File: src/rtl/eth_frame_header_inserter.sv
// Ethernet framer: prepends the MAC header (and an optional 802.1Q tag) to a
// byte-wide payload stream. It zero-pads short payloads to MIN_PAYLOAD and
// drives a registered byte stream downstream.
//
// Handshake: a byte moves on either stream only on a clock edge where
// tvalid and tready are both high. m_axis_* come straight from flops and hold
// while m_axis_tready is low. s_axis_tready is combinational and only rises in
// PAYLOAD when the output register can take a new byte.
module eth_frame_header_inserter #(
  parameter int VLAN_EN     = 0,
  parameter int MIN_PAYLOAD = 46
) (
  input  logic        clk,
  input  logic        reset_n,
  input  logic [47:0] hdr_mac_dst,
  input  logic [47:0] hdr_mac_src,
  input  logic [15:0] hdr_eth_type,
  input  logic [15:0] hdr_vlan_tci,
  input  logic [7:0]  s_axis_tdata,
  input  logic        s_axis_tvalid,
  output logic        s_axis_tready,
  input  logic        s_axis_tlast,
  output logic [7:0]  m_axis_tdata,
  output logic        m_axis_tvalid,
  input  logic        m_axis_tready,
  output logic        m_axis_tlast,
  output logic        busy,
  output logic [15:0] frame_count,
  output logic [1:0]  dbg_state
);

  localparam logic [1:0] ST_IDLE    = 2'd0;
  localparam logic [1:0] ST_HEADER  = 2'd1;
  localparam logic [1:0] ST_PAYLOAD = 2'd2;
  localparam logic [1:0] ST_PAD     = 2'd3;

  localparam logic [4:0]  HDR_LAST = (VLAN_EN != 0) ? 5'd17 : 5'd13;
  localparam logic [11:0] MIN_LEN  = 12'(MIN_PAYLOAD);

  logic [1:0]   state;
  logic [4:0]   idx;
  logic [10:0]  count;
  logic [47:0]  dst_q;
  logic [47:0]  src_q;
  logic [15:0]  type_q;
  logic [15:0]  tci_q;
  logic         adv;
  logic [143:0] hdr_vec;
  logic [4:0]   hdr_sel;
  logic [7:0]   hdr_byte;
  logic [11:0]  count_inc;
  logic [10:0]  count_sat;

  assign adv           = !m_axis_tvalid || m_axis_tready;
  assign s_axis_tready = (state == ST_PAYLOAD) && adv;
  assign busy          = (state != ST_IDLE);
  assign dbg_state     = state;
  assign count_inc     = {1'b0, count} + 12'd1;
  assign count_sat     = (count == 11'h7FF) ? count : count_inc[10:0];

  // Full tagged header layout. Untagged frames skip bytes 12..15.
  assign hdr_vec = {dst_q, src_q, 16'h8100, tci_q, type_q};

  // Select the header byte for the current index, skipping the tag if disabled
  always_comb begin
    hdr_sel = idx;
    if (VLAN_EN == 0 && idx >= 5'd12) hdr_sel = idx + 5'd4;
    hdr_byte = 8'h00;
    for (int i = 0; i < 18; i++) begin
      if (hdr_sel == 5'(i)) hdr_byte = hdr_vec[(17 - i) * 8 +: 8];
    end
  end

  // Framing FSM, output register and completed-frame counter
  always_ff @(posedge clk) begin
    if (!reset_n) begin
      state         <= ST_IDLE;
      idx           <= 5'd0;
      count         <= 11'd0;
      dst_q         <= 48'd0;
      src_q         <= 48'd0;
      type_q        <= 16'd0;
      tci_q         <= 16'd0;
      m_axis_tdata  <= 8'h00;
      m_axis_tvalid <= 1'b0;
      m_axis_tlast  <= 1'b0;
      frame_count   <= 16'd0;
    end else begin
      if (m_axis_tvalid && m_axis_tready && m_axis_tlast)
        frame_count <= frame_count + 16'd1;

      case (state)
        ST_IDLE: begin
          if (adv) m_axis_tvalid <= 1'b0;
          if (s_axis_tvalid) begin
            dst_q  <= hdr_mac_dst;
            src_q  <= hdr_mac_src;
            type_q <= hdr_eth_type;
            tci_q  <= hdr_vlan_tci;
            idx    <= 5'd0;
            state  <= ST_HEADER;
          end
        end

        ST_HEADER: begin
          if (adv) begin
            m_axis_tdata  <= hdr_byte;
            m_axis_tvalid <= 1'b1;
            m_axis_tlast  <= 1'b0;
            idx           <= idx + 5'd1;
            if (idx == HDR_LAST) begin
              count <= 11'd0;
              state <= ST_PAYLOAD;
            end
          end
        end

        ST_PAYLOAD: begin
          if (adv) begin
            if (s_axis_tvalid) begin
              m_axis_tdata  <= s_axis_tdata;
              m_axis_tvalid <= 1'b1;
              count         <= count_sat;
              m_axis_tlast  <= 1'b0;
              if (s_axis_tlast) begin
                if (count_inc >= MIN_LEN) begin
                  m_axis_tlast <= 1'b1;
                  state        <= ST_IDLE;
                end else begin
                  state <= ST_PAD;
                end
              end
            end else begin
              m_axis_tvalid <= 1'b0;
            end
          end
        end

        default: begin // ST_PAD
          if (adv) begin
            m_axis_tdata  <= 8'h00;
            m_axis_tvalid <= 1'b1;
            count         <= count_sat;
            m_axis_tlast  <= 1'b0;
            if (count_inc >= MIN_LEN) begin
              m_axis_tlast <= 1'b1;
              state        <= ST_IDLE;
            end
          end
        end
      endcase
    end
  end

endmodule

File: config.mk
export PLATFORM = ihp-sg13g2
export DESIGN_NAME = eth_frame_header_inserter
export DESIGN_NICKNAME = d
export VERILOG_FILES = /design/src/rtl/eth_frame_header_inserter.sv
export SDC_FILE = /design/constraint.sdc
export NUM_CORES = 1
export LEC_CHECK = 0
export BUFFER_PORTS_ARGS = -buffer_cell sg13g2_buf_2
export CAP_MARGIN = 5
export CORE_ASPECT_RATIO = 1.5
export CORE_MARGIN = 20
export CORE_UTILIZATION = 45
export DETAILED_ROUTE_END_ITERATION = 7
export PLACE_DENSITY_LB_ADDON = 0.3
export SETUP_SLACK_MARGIN = 0.02
export SLEW_MARGIN = 15
export SYNTH_ARGS = -nofsm -noshare
export SYNTH_HDL_FRONTEND = slang
export SYNTH_SLANG_ARGS = --single-unit
File: constraint.sdc
create_clock -name clk -period 1.4 [get_ports clk]
set_input_delay 0.28 -clock clk [delete_from_list [all_inputs] [get_ports clk]]
set_output_delay 0.28 -clock clk [all_outputs]
set_load 0.02 [all_outputs]
# == Yosys cells after proc, flatten, opt, wreduce, memory -nomap -nowiden ==
# Index checks and enable logic that the tools add are counted.
# totals
register_bits,172
in_bits,141
out_inout_bits,30
# classes
add_sub_neg,4
magnitude_cmp,2
n_eq_ne,27
n_mux,55
bitwise_logic,1
n_reduce_logical,16
# ops
cell,n
2-to-1 mux 8 bit,22
2-to-1 mux 11 bit,6
equality test 5 x 4 -> 1 bit (second input constant),9
case mux 11 bit (3 select lines),1
case mux 8 bit (3 select lines),1
equality test 5 x 3 -> 1 bit (second input constant),4
2-to-1 mux 2 bit,9
adder 16 x 1 -> 16 bit (second input constant),1
2-to-1 mux 5 bit,3
adder 11 x 1 -> 12 bit (second input constant),1
greater-or-equal comparator 12 x 6 -> 1 bit (second input constant),1
!= test 2 bit (second input constant),6
equality test 11 bit (second input constant),1
equality test 5 x 2 -> 1 bit (second input constant),2
equality test 5 bit (second input constant),2
case mux 5 bit (2 select lines),1
2-to-1 mux 1 bit,9
AND reduction 8 bit,1
case mux 2 bit (3 select lines),1
AND reduction 3 bit,2
nonzero test 2 bit,3
adder 5 x 1 -> 5 bit (second input constant),1
adder 5 x 3 -> 5 bit (second input constant),1
equality test 5 x 1 -> 1 bit (second input constant),1
other kinds (14),16

# == Logic depth before layout (Yosys ltp) ==
# Gate-level depths: netlist (run 1).
# depth
ltp_word,23
depth_mapped,8
depth_no_buf,5

# == Worst setup path after synthesis (run 1) ==
# OpenSTA, ideal clock, no wires.
# synth_timing
path_type,input-to-reg
start,input port m_axis_tready
end,register frame_count[12]
t_arrival_ns,1.003
required_time_ns,1.276
slack_ns,0.273
stages,6
n_path_buf,1
path_cell_list,nand4_1 > or4_1 > buf_2 > nor3_1 > xnor2_1 > nor2_1
# synth_between
elab_chain_cells,2
# synth_lines
item,line,text
from (decl),25,"input logic m_axis_tready,"
logical AND 1 bit (2 in a row),89,if (m_axis_tvalid && m_axis_tready && m_axis_tlast)
to (signal assigned),90,frame_count <= frame_count + 16'd1;
to (decl),28,"output logic [15:0] frame_count,"
# Every way passes these cells.
# A chain may end at the register's enable or synchronous reset.

# == Worst setup path after layout (run 1) ==
# layout_timing
start,register idx[3]
end,register m_axis_tdata[5]
# layout_between
elab_chain_cells,23
word_cells_on_any_way,41
classes_between,add/sub (1); order compare (1); eq/ne (17); mux (21); reduce/logical (1)
# layout_lines
item,line,text
from (decl),41,logic [4:0] idx;
from (signal assigned),110,idx <= idx + 5'd1;
adder 5 x 3 -> 5 bit or greater-or-equal comparator 5 x 4 -> 1 bit (tied branches),67,if (VLAN_EN == 0 && idx >= 5'd12) hdr_sel = idx + 5'd4;
2-to-1 mux 5 bit (*),67,
logical NOT 5 bit,70,if (hdr_sel == 5'(i)) hdr_byte = hdr_vec[(17 - i) * 8 +: 8];
2-to-1 mux 8 bit (17 in a row),70,
2-to-1 mux 8 bit (*),70,
2-to-1 mux 8 bit (*),106,if (adv) begin
case mux 8 bit (3 select lines) (*),92,case (state)
to (signal assigned),107,m_axis_tdata <= hdr_byte;
to (signal assigned),121,m_axis_tdata <= s_axis_tdata;
to (decl),23,"output logic [7:0] m_axis_tdata,"
# Mark *: on every way between the ends. The rest lies on a longest branch, timed or not. The select of a mux whose other input is x is not followed.

==> results_dict.tcl, run 1 <==
set metrics [dict create \
    status "complete, but fails checks" \
    violations "fanout limit" \
    dpl-instance-area_sq_mm 0.0180 \
    core-area_sq_mm 0.0328 \
    syn_to_final_growth_pct 28.7 \
    crit_type "reg -> reg" \
    n_antenna_cell 0 \
    synth_area_sq_mm 0.0152 \
    ys_seq_elements 156 \
    nWellTaps 0 \
    grt_max_degree 17 \
    ys_types 37 \
    clock-sinks 156 \
    slowest_stage "dfrbpq_1" \
    drv_cap 0 \
    yosysMostFrequentCell "dfrbpq_1" \
    cp.required_ps 1640 \
    vias_per_cell 5.48 \
    dieArea_sq_mm 0.0505 \
    dp_cells 1151 \
    ant_nets 0 \
    max_stage_delay_ps 280 \
    post_route_cells_drive_above_1_share_pct 21.0 \
    synth_warnings 1 \
    synth-simple-area-share_pct 19.4 \
    slew_headroom_pct 87.2 \
    synth_top_area_cell "dfrbpq_1" \
    synth_compound_area_share_pct 6.73 \
    hold_start "reset_n" \
    p_leak_uw 0.954 \
    fmax_ghz 0.774 \
    regArea_sq_mm 0.00764 \
    finalNonFillerCells 1207 \
    crit_family "simple AND/OR/NAND/NOR gates" \
    crit_buf_inv 1 \
    hpwl_mm 27.1 \
    worst-path-stages 6 \
    drv_fanout 1 \
    r2r_cells 6 \
    syn_inst 789 \
    holdBufCountCts 0 \
    min_period_ps 1290 \
    firstDrtPassIters 5 \
    clk_latency_ps 370 \
    cts-htree-levels 5 \
    routedWlPerCell_um 27.3 \
    root_buffer "buf_8" \
    tightestPinTransition_ps 321 \
    portBuffers 154 \
    setup.worst_path.end_class "flip-flop" \
    synth_comb_area_leader "simple AND/OR/NAND/NOR gates" \
    final_hold_viol_count 0 \
    grt_pass1_wl_mm 49.0 \
    hold_path.class "in -> reg" \
    yosys.area_share.xor_xnor_pct 1.81 \
    reg2reg_slack_ps 110 \
    avgSynthCellArea_sq_um 19.3 \
    vias 6609 \
    drtIter0Drc 395 \
    antenna_found_initial 0 \
    start_util_pct 46.4 \
    setup_violations 0 \
    cts_made_buffers 49 \
    r2r-start "idx[3]" \
    crit_top_cell "a221oi_1" \
    finalCritPeriodShare_pct 92.3 \
    nNetsFinal 1346 \
    synth_flop_cell "dfrbpq_1" \
    worstPathMaxFanout 8 \
    pre_cts_slack_ps 45.0 \
    clk_pin_slew_worst_paths_ps 30 \
    drcViolationCount 0 \
    cp_cell_sequence "buf_2 > nor3_1 > or2_1 > a221oi_1 > and4_1 > a221oi_1" \
    synthTopCellsByCount "dfrbpq_1 (156), and2_1 (126), mux2_1 (119)" \
    seq_area_frac_synth_pct 50.2 \
    start_kind "flip-flop" \
    grt_usage_pct 8.78 \
    cts_tree "done" \
    fin_area_sq_mm 0.0196 \
    fin_tns_setup_ps 0 \
    gp_congestion 0.543 \
    cts_buffer_depth 3 \
    slew_viol_final 0 \
    io_pins 171 \
    clock_skew_ps 9.92 \
    r2r-end "m_axis_tdata[5]" \
    fillers 1716 \
    whs_endpoint "dbg_state[1]" \
    p_total_uw 12800 \
    setup_ws_ps 107 \
    crit_start "idx[3]" \
    synth_top_area_share_pct 50.2 \
    routed_wl_mm 33.0 \
    grt_overflow 0 \
    ir_drop_mv 14.9 \
    synth_area_leaders "dfrbpq_1 (50%), mux2_1 (14%), and2_1 (7.5%)" \
    fp.dieH_um 265 \
    cp.arrival_ps 1530 \
    die_x_um 190 \
    num_rows 58 \
    muxShareOfSynthArea_pct 16.2 \
    grt_pass1_vias 6788 \
    multi_input_area_sq_mm 0.00672 \
    hold_depth 3 \
    power_density_mw_per_mm2 653 \
    rsz0062_at_grt "false" \
]
==> registers in the layout, indices dropped and copies added (netlist names) <==
| register | cells |
|---|---|
| dst_q | 48 |
| src_q | 48 |
| m_axis_tdata | 8 |
| m_axis_tvalid | 1 |
| type_q | 16 |
| m_axis_tlast | 1 |
| frame_count | 16 |
| dbg_state | 2 |
| count | 11 |
| idx | 5 |
==> cell usage in the layout, fill, tap and decap left out, types with 8 or more instances in the layout <==
cell,count
mux2_1,119
a21oi_1,25
nand2b_1,13
nand3b_1,11
a221oi_1,22
mux4_1,8
xnor2_1,12
nand4_1,9
and4_1,12
buf_8,41
a22oi_1,22
inv_1,25
o21ai_1,22
buf_2,174
buf_16,16
tiehi,156
nand3_1,19
dfrbpq_1,155
nor2_1,39
and2_1,126
buf_1,85
nand2_1,32
==> metrics by stage <==
stage | hold slack, ps | utilization [%]
floorplan | 290 | -
global placement | 316 | 54.9
detailed placement | 317 | 54.9
CTS | 146 | 59.6
global route | 134 | 59.7
finish | 174 | 59.7
==> how the worst max path moves through the flow <==
stage | slack, ps | end
after floorplan | 270 | frame_count[12]
after global placement | 70 | count[2]
after detailed placement | 40 | count[5]
after CTS | 30 | s_axis_tready
after global routing | 20 | count[5]
final | 110 | m_axis_tdata[5]
==> report_power, final <==
group	switching [uW]	internal [uW]	total, uW
clock network	1500	3390	4890
logic	593	761	1350
registers	137	6420	6560
==> routing by layer <==
layer,global-route usage (%),up-vias,part of all wire [%],wire length [um]
Metal4,0.516,0,5.0,1650
Metal3,12.6,179,41,13500
Metal1,-,3589,-,-
Metal5,0,-,0,0
Metal2,23.3,2841,54,17800
==> cell families (layout without fill, tap and decap cells) <==
kind of cell	after synthesis	after routing
AOI/OAI and AO/OA	94	94
xor gates and xnor gates	19	19
buffers and inverters	84	347
DFF	156	156
muxes	127	127
other	1	156
and+or+nand+nor	308	308
==> worst reg2reg max path: stages (launching register included) <==
cell and delay [ps]:
dfrbpq_1 280, buf_2 160, nor3_1 60, or2_1 160, a221oi_1 220, and4_1 220, a221oi_1 70
==> what timing repair did <==
| item | in CTS | in global routing |
|---|---|---|
| pin swaps | 0 | 1 |
| endpoints found under the setup margin | 1 | 13 |
| setup buffers | 0 | 3 |
| cloned | 0 | 0 |
| resized for setup | 1 | 5 |
==> cell type report <==
class / count / area share [%]
Clock buffer: 49 / 7.68
Timing Repair Buffer: 272 / 12.5
Sequential cell: 156 / 39.0
Clock inverter: 4 / 0.111
Inverter: 22 / 0.620
Multi-Input combinational cell: 548 / 34.3
Tie cell: 156 / 5.78
Note: power is estimated with default switching activity, not from simulation.
==> run 2: changes to the inputs <==
--- a/config.mk
+++ b/config.mk
@@ -12,2 +12,3 @@
 export CORE_UTILIZATION = 45
+export CTS_BUF_LIST = sg13g2_buf_8
 export DETAILED_ROUTE_END_ITERATION = 7
@@ -19 +20,2 @@
 export SYNTH_SLANG_ARGS = --single-unit
+export TNS_END_PERCENT = 50
==> constraint.sdc (replaced) <==
create_clock -name clk -period 1.4 [get_ports clk]
set_input_delay 0.07 -clock clk [delete_from_list [all_inputs] [get_ports clk]]
set_output_delay 0.07 -clock clk [all_outputs]
set_load 0.02 [all_outputs]
==> run 2 against run 1 <==
- the flow still finishes with violations (fanout limit)
- design area fell by 2.4%
- final cell count fell by 1.1%
- sequential share of layout area rose by 0.98 points
- clock power decreased by 19%
- maximum frequency is 0.61% lower
- combinational power is essentially flat
- sequential power hardly changed
- highest routed layer unchanged
==> results_dict.tcl, run 2 (synthesized netlist as in run 1, its figures left out) <==
set metrics [dict create \
    status "complete, but fails checks" \
    violations "fanout limit" \
    dieArea_sq_mm 0.0505 \
    drv_fanout 1 \
    layout_commonest_cell "buf_2" \
    crit_type "reg -> reg" \
    setup.worst_path.end_class "flip-flop" \
    worstPathMaxFanout 7 \
    fin_tns_setup_ps 0 \
    grt_use_metal2_pct 23.5 \
    die_x_um 190 \
    setup_ws_ps 99.4 \
    ir_drop_mv 9.59 \
    fmax_ghz 0.769 \
    rsz0062_at_grt "true" \
    grt_usage_pct 8.82 \
    antenna_found_initial 0 \
    final_cell_mix "buf_2 (172), tiehi (156), dfrbpq_1 (154)" \
    p_total_uw 11900 \
    intPower_uw 9730 \
    cts_made_buffers 49 \
    finalNonFillerCells 1194 \
    cts_tree "done" \
    root_buffer "buf_8" \
    combPwrFrac_pct 11.3 \
    drv_cap 0 \
    p_sw_uw 2120 \
    clk_latency_ps 300 \
    vias_per_cell 5.59 \
    grt_overflow 0 \
    io_pins 171 \
    start_kind "flip-flop" \
    post_route_cells_drive_above_1_share_pct 20.9 \
    final_hold_viol_count 0 \
    metal3_usage_pct 12.6 \
    syn_to_final_growth_pct 25.6 \
    n_antenna_cell 0 \
    vias 6676 \
    drcViolationCount 0 \
    p_leak_uw 0.968 \
    dp_cells 1134 \
    p_seq_share_pct 55.3 \
    cp.arrival_ps 1480 \
    pwr-share-clk_pct 33.4 \
    tightestPinTransition_ps 325 \
    finalCritPeriodShare_pct 92.9 \
    routed_wl_mm 33.4 \
    fp.dieH_um 265 \
    fillers 1751 \
    setup_violations 0 \
    nNetsFinal 1333 \
    ant_nets 0 \
    drtIter0Drc 313 \
    min_period_ps 1300 \
    firstDrtPassIters 8 \
    core-area_sq_mm 0.0328 \
    cts-htree-levels 5 \
    clock-sinks 156 \
    start_util_pct 46.4 \
    hold_path.class "in -> reg" \
    cp.required_ps 1580 \
    wl_metal3_mm 13.5 \
    routedWlPerCell_um 28.0 \
    gp_congestion 0.535 \
    clock_skew_ps 7.47 \
    switching_share_pct 17.9 \
    nWellTaps 0 \
    slew_viol_final 0 \
    grt_pass1_vias 6814 \
    portBuffers 154 \
    num_rows 58 \
    drt-metal2-wl_mm 17.7 \
    grtUsagemetal4_pct 0.596 \
    power_density_mw_per_mm2 620 \
    grt_busiest_layer "Metal2" \
    utilization_pct 58.2 \
    grt_pass1_wl_mm 49.1 \
    grt_max_degree 17 \
    cts_buffer_depth 3 \
    dr_wl_metal4_mm 2.29 \
    clk_pin_slew_worst_paths_ps 30 \
    slew_headroom_pct 87.1 \
    pre_cts_slack_ps 49.6 \
    top_regs "dst_q (48), src_q (48)" \
    hpwl_mm 27.1 \
]
run 2: final cells by class:
type | instances | area, sq um | share of cell area [%]
clock buffers | 49 | 1160 | 6.04
multi-input cells | 548 | 6720 | 35.2
inverters | 22 | 122 | 0.636
repair buffers | 259 | 2320 | 12.1
tie cells | 156 | 1130 | 5.92
clock inverters | 4 | 21.8 | 0.114
flip-flops and latches | 156 | 7650 | 40.0
run 2: timing repair:
| item | in CTS | in global routing |
|---|---|---|
| endpoints found under the hold margin | 0 | 3 |
| setup endpoints to repair | 1 | 57 |
| setup buffers | 1 | 3 |
| resized for setup | 0 | 11 |
| hold buffers | 0 | 3 |
| pin swaps | 1 | 4 |
run 2: worst paths after layout:
path / startpoint / end / slack [ps] / depth (start not counted)
min: hdr_mac_dst[15] / dst_q[15] / 30 / 3
max: idx[0] / m_axis_tdata[6] / 100 / 6
max reg2reg: idx[0] / m_axis_tdata[6] / 100 / 6
min reg2reg: m_axis_tdata[4] / m_axis_tdata[4] / 320 / 2
run 2: worst max-delay path: stages (launching register included):
cell and delay [ps]:
dfrbpq_1 220, buf_8 110, buf_2 170, mux2_1 210
a221oi_1 170, nand4_1 160, and4_1 130
run 2: through the flow:
step           area, sq um  hold WS, ps
4_1_cts              19000         8.99
5_1_grt              19100       0.0950
2_1_floorplan        16400          230
6_report             19100         32.0
3_5_place_dp         17800          318
3_3_place_gp         17800          300
run 2: power groups by stage:
stage / Combinational, uW / Clock (uW) / Sequential (uW)
after floorplan: 984 / 0 / 6550
after global placement: 1300 / 0 / 6610
final: 1340 / 3960 / 6560
after global routing: 1450 / 4180 / 6590
after detailed placement: 1310 / 0 / 6610
after CTS: 1320 / 3990 / 6560
run 2: routing by layer:
metal | up-vias | part of all wire [%]
Metal2 | 2902 | 53
Metal3 | 222 | 40
Metal1 | 3552 | -
Metal5 | - | 0
Metal4 | 0 | 6.8
==> run 3: changes to the inputs <==
BUFFER_PORTS_ARGS = -buffer_cell sg13g2_buf_4   (was -buffer_cell sg13g2_buf_2)
CAP_MARGIN = unset   (was 5)
SETUP_SLACK_MARGIN = 0.5   (was 0.02)
==> run 3 against run 2 <==
- the flow still finishes with violations (fanout limit)
- non-clock buffer count up 143
- global-route usage up 0.53 points
- sequential power about the same
- design area up 20%
==> results_dict.tcl, run 3 (synthesized netlist as in run 1, its figures left out) <==
set metrics [dict create \
    status "complete, but fails checks" \
    violations "fanout limit" \
    crit_type "reg -> reg" \
    vias_per_cell 5.59 \
    grt_overflow 0 \
    ant_nets 0 \
    top_layer_used "Metal4" \
    drtIter0Drc 584 \
    top_regs "dst_q (48), src_q (48)" \
    io_pins 171 \
    cts_made_buffers 49 \
    slew_headroom_pct 90.2 \
    vias 7486 \
    core-area_sq_mm 0.0328 \
    cp.required_ps 1580 \
    drv_cap 0 \
    layout_commonest_cell "buf_4" \
    drv_fanout 1 \
    clock_skew_ps 20.7 \
    gp_congestion 0.552 \
    dpl-instance-area_sq_mm 0.0186 \
    setup.worst_path.end_class "flip-flop" \
    cts_buffer_depth 3 \
    wl_metal3_mm 14.6 \
    ir_drop_mv 13.7 \
    cts_tree "done" \
    cp.arrival_ps 1410 \
    setup_violations 0 \
    fin_area_sq_mm 0.0230 \
    die_x_um 190 \
    drcViolationCount 0 \
    crit_start "idx[0]" \
    clock-sinks 156 \
    post_route_cells_drive_above_1_share_pct 25.7 \
    dieArea_sq_mm 0.0505 \
    drt-metal2-wl_mm 21.6 \
    firstDrtPassIters 5 \
    nNetsFinal 1476 \
    grt_usage_pct 9.34 \
    r2r-end "m_axis_tdata[6]" \
    min_period_ps 1230 \
    portBuffers 154 \
    antenna_found_initial 0 \
    hold_slack_ps 31.0 \
    root_buffer "buf_8" \
    finalNonFillerCells 1339 \
    n_antenna_cell 0 \
    grt_pass1_vias 7163 \
    start_kind "flip-flop" \
    rsz0062_at_grt "true" \
    slowest_stage "mux4_1" \
    fillers 1371 \
    max_stage_delay_ps 280 \
    crit_top_cell "and4_1" \
    worstPathMaxFanout 6 \
    slew_viol_final 0 \
    cp_cell_sequence "buf_8 > mux4_1 > o21ai_1 > and4_1 > nand4_1 > and4_1" \
    power_density_mw_per_mm2 549 \
    r2r_cells 6 \
    grt_max_degree 17 \
    final_cell_mix "buf_4 (160), tiehi (156), dfrbpq_1 (134)" \
    crit_buf_inv 1 \
    routed_wl_mm 38.3 \
    num_rows 58 \
    hpwl_mm 27.5 \
    fmax_ghz 0.812 \
    worst-path-stages 6 \
    finalCritPeriodShare_pct 88.0 \
    fp.dieH_um 265 \
    clk_pin_slew_worst_paths_ps 30 \
    grt_pass1_wl_mm 52.1 \
    endpoint "m_axis_tdata[6]" \
    r2r-start "idx[0]" \
    hold_path.class "in -> reg" \
    fin_tns_setup_ps 0 \
    dr_wl_metal4_mm 2.08 \
    p_leak_uw 0.842 \
    dp_cells 1125 \
    start_util_pct 46.4 \
    clk_latency_ps 310 \
    tightestPinTransition_ps 246 \
    syn_to_final_growth_pct 51.3 \
    final_hold_viol_count 0 \
    nWellTaps 0 \
    cts-htree-levels 5 \
    reg2reg_slack_ps 170 \
    routedWlPerCell_um 28.6 \
    crit_family "simple AND/OR/NAND/NOR gates" \
]
## run 3: layer usage
layer	GRT usage [%]	up-vias
Metal1	-	3845
Metal2	25.2	3384
Metal3	13.0	257
Metal4	0.668	0
Metal5	0	-
## run 3: worst min-delay path, delay by kind of cell
| family | cells | cell delay (ps) |
|---|---|---|
| mux | 1 | 100 |
| buf+inv | 1 | 60 |
| simple gates | 1 | 70 |
## run 3: worst min path at each step
stage                          startpoint              end  slack (ps)  cells after the start
after floorplan             m_axis_tready    m_axis_tvalid         230                      2
after global placement    m_axis_tdata[1]  m_axis_tdata[1]         310                      2
after detailed placement  m_axis_tdata[1]  m_axis_tdata[1]         310                      2
after CTS                 hdr_mac_dst[47]        dst_q[47]           3                      3
after global routing      hdr_mac_dst[18]        dst_q[18]        0.06                      3
final                     hdr_mac_dst[17]        dst_q[17]          30                      3
## run 3: power breakdown
group | switching, uW | internal [uW]
Sequential | 150 | 6420
Combinational | 744 | 1360
Clock | 1410 | 2570
Total | 2300 | 10400
## run 3: metrics by stage
step / util, % / setup WS, ps / power (uW)
after floorplan: - / 317 / 7690
after global placement: 56.6 / 135 / 8000
after detailed placement: 56.6 / 94.5 / 8010
after CTS: 64.2 / 205 / 12300
after global routing: 70.2 / 70.4 / 13000
final: 70.2 / 169 / 12700
## run 3: final cells by class
cell class | count | area [sq um] | area share, %
clock buffers | 49 | 1160 | 5.02
tie cells | 156 | 1130 | 4.91
multi-input cells | 548 | 6840 | 29.7
flip-flops and latches | 156 | 7680 | 33.3
repair buffers | 402 | 6050 | 26.3
clock inverters | 6 | 32.7 | 0.142
inverters | 22 | 140 | 0.606
## run 3: what timing repair did
action | in CTS | in global routing
endpoints found under the hold margin | 0 | 70
endpoints found under the setup margin | 152 | 158
pin swaps | 33 | 23
hold buffers | 0 | 70
setup buffers | 59 | 30
resized for setup | 100 | 59
gates cloned | 0 | 0
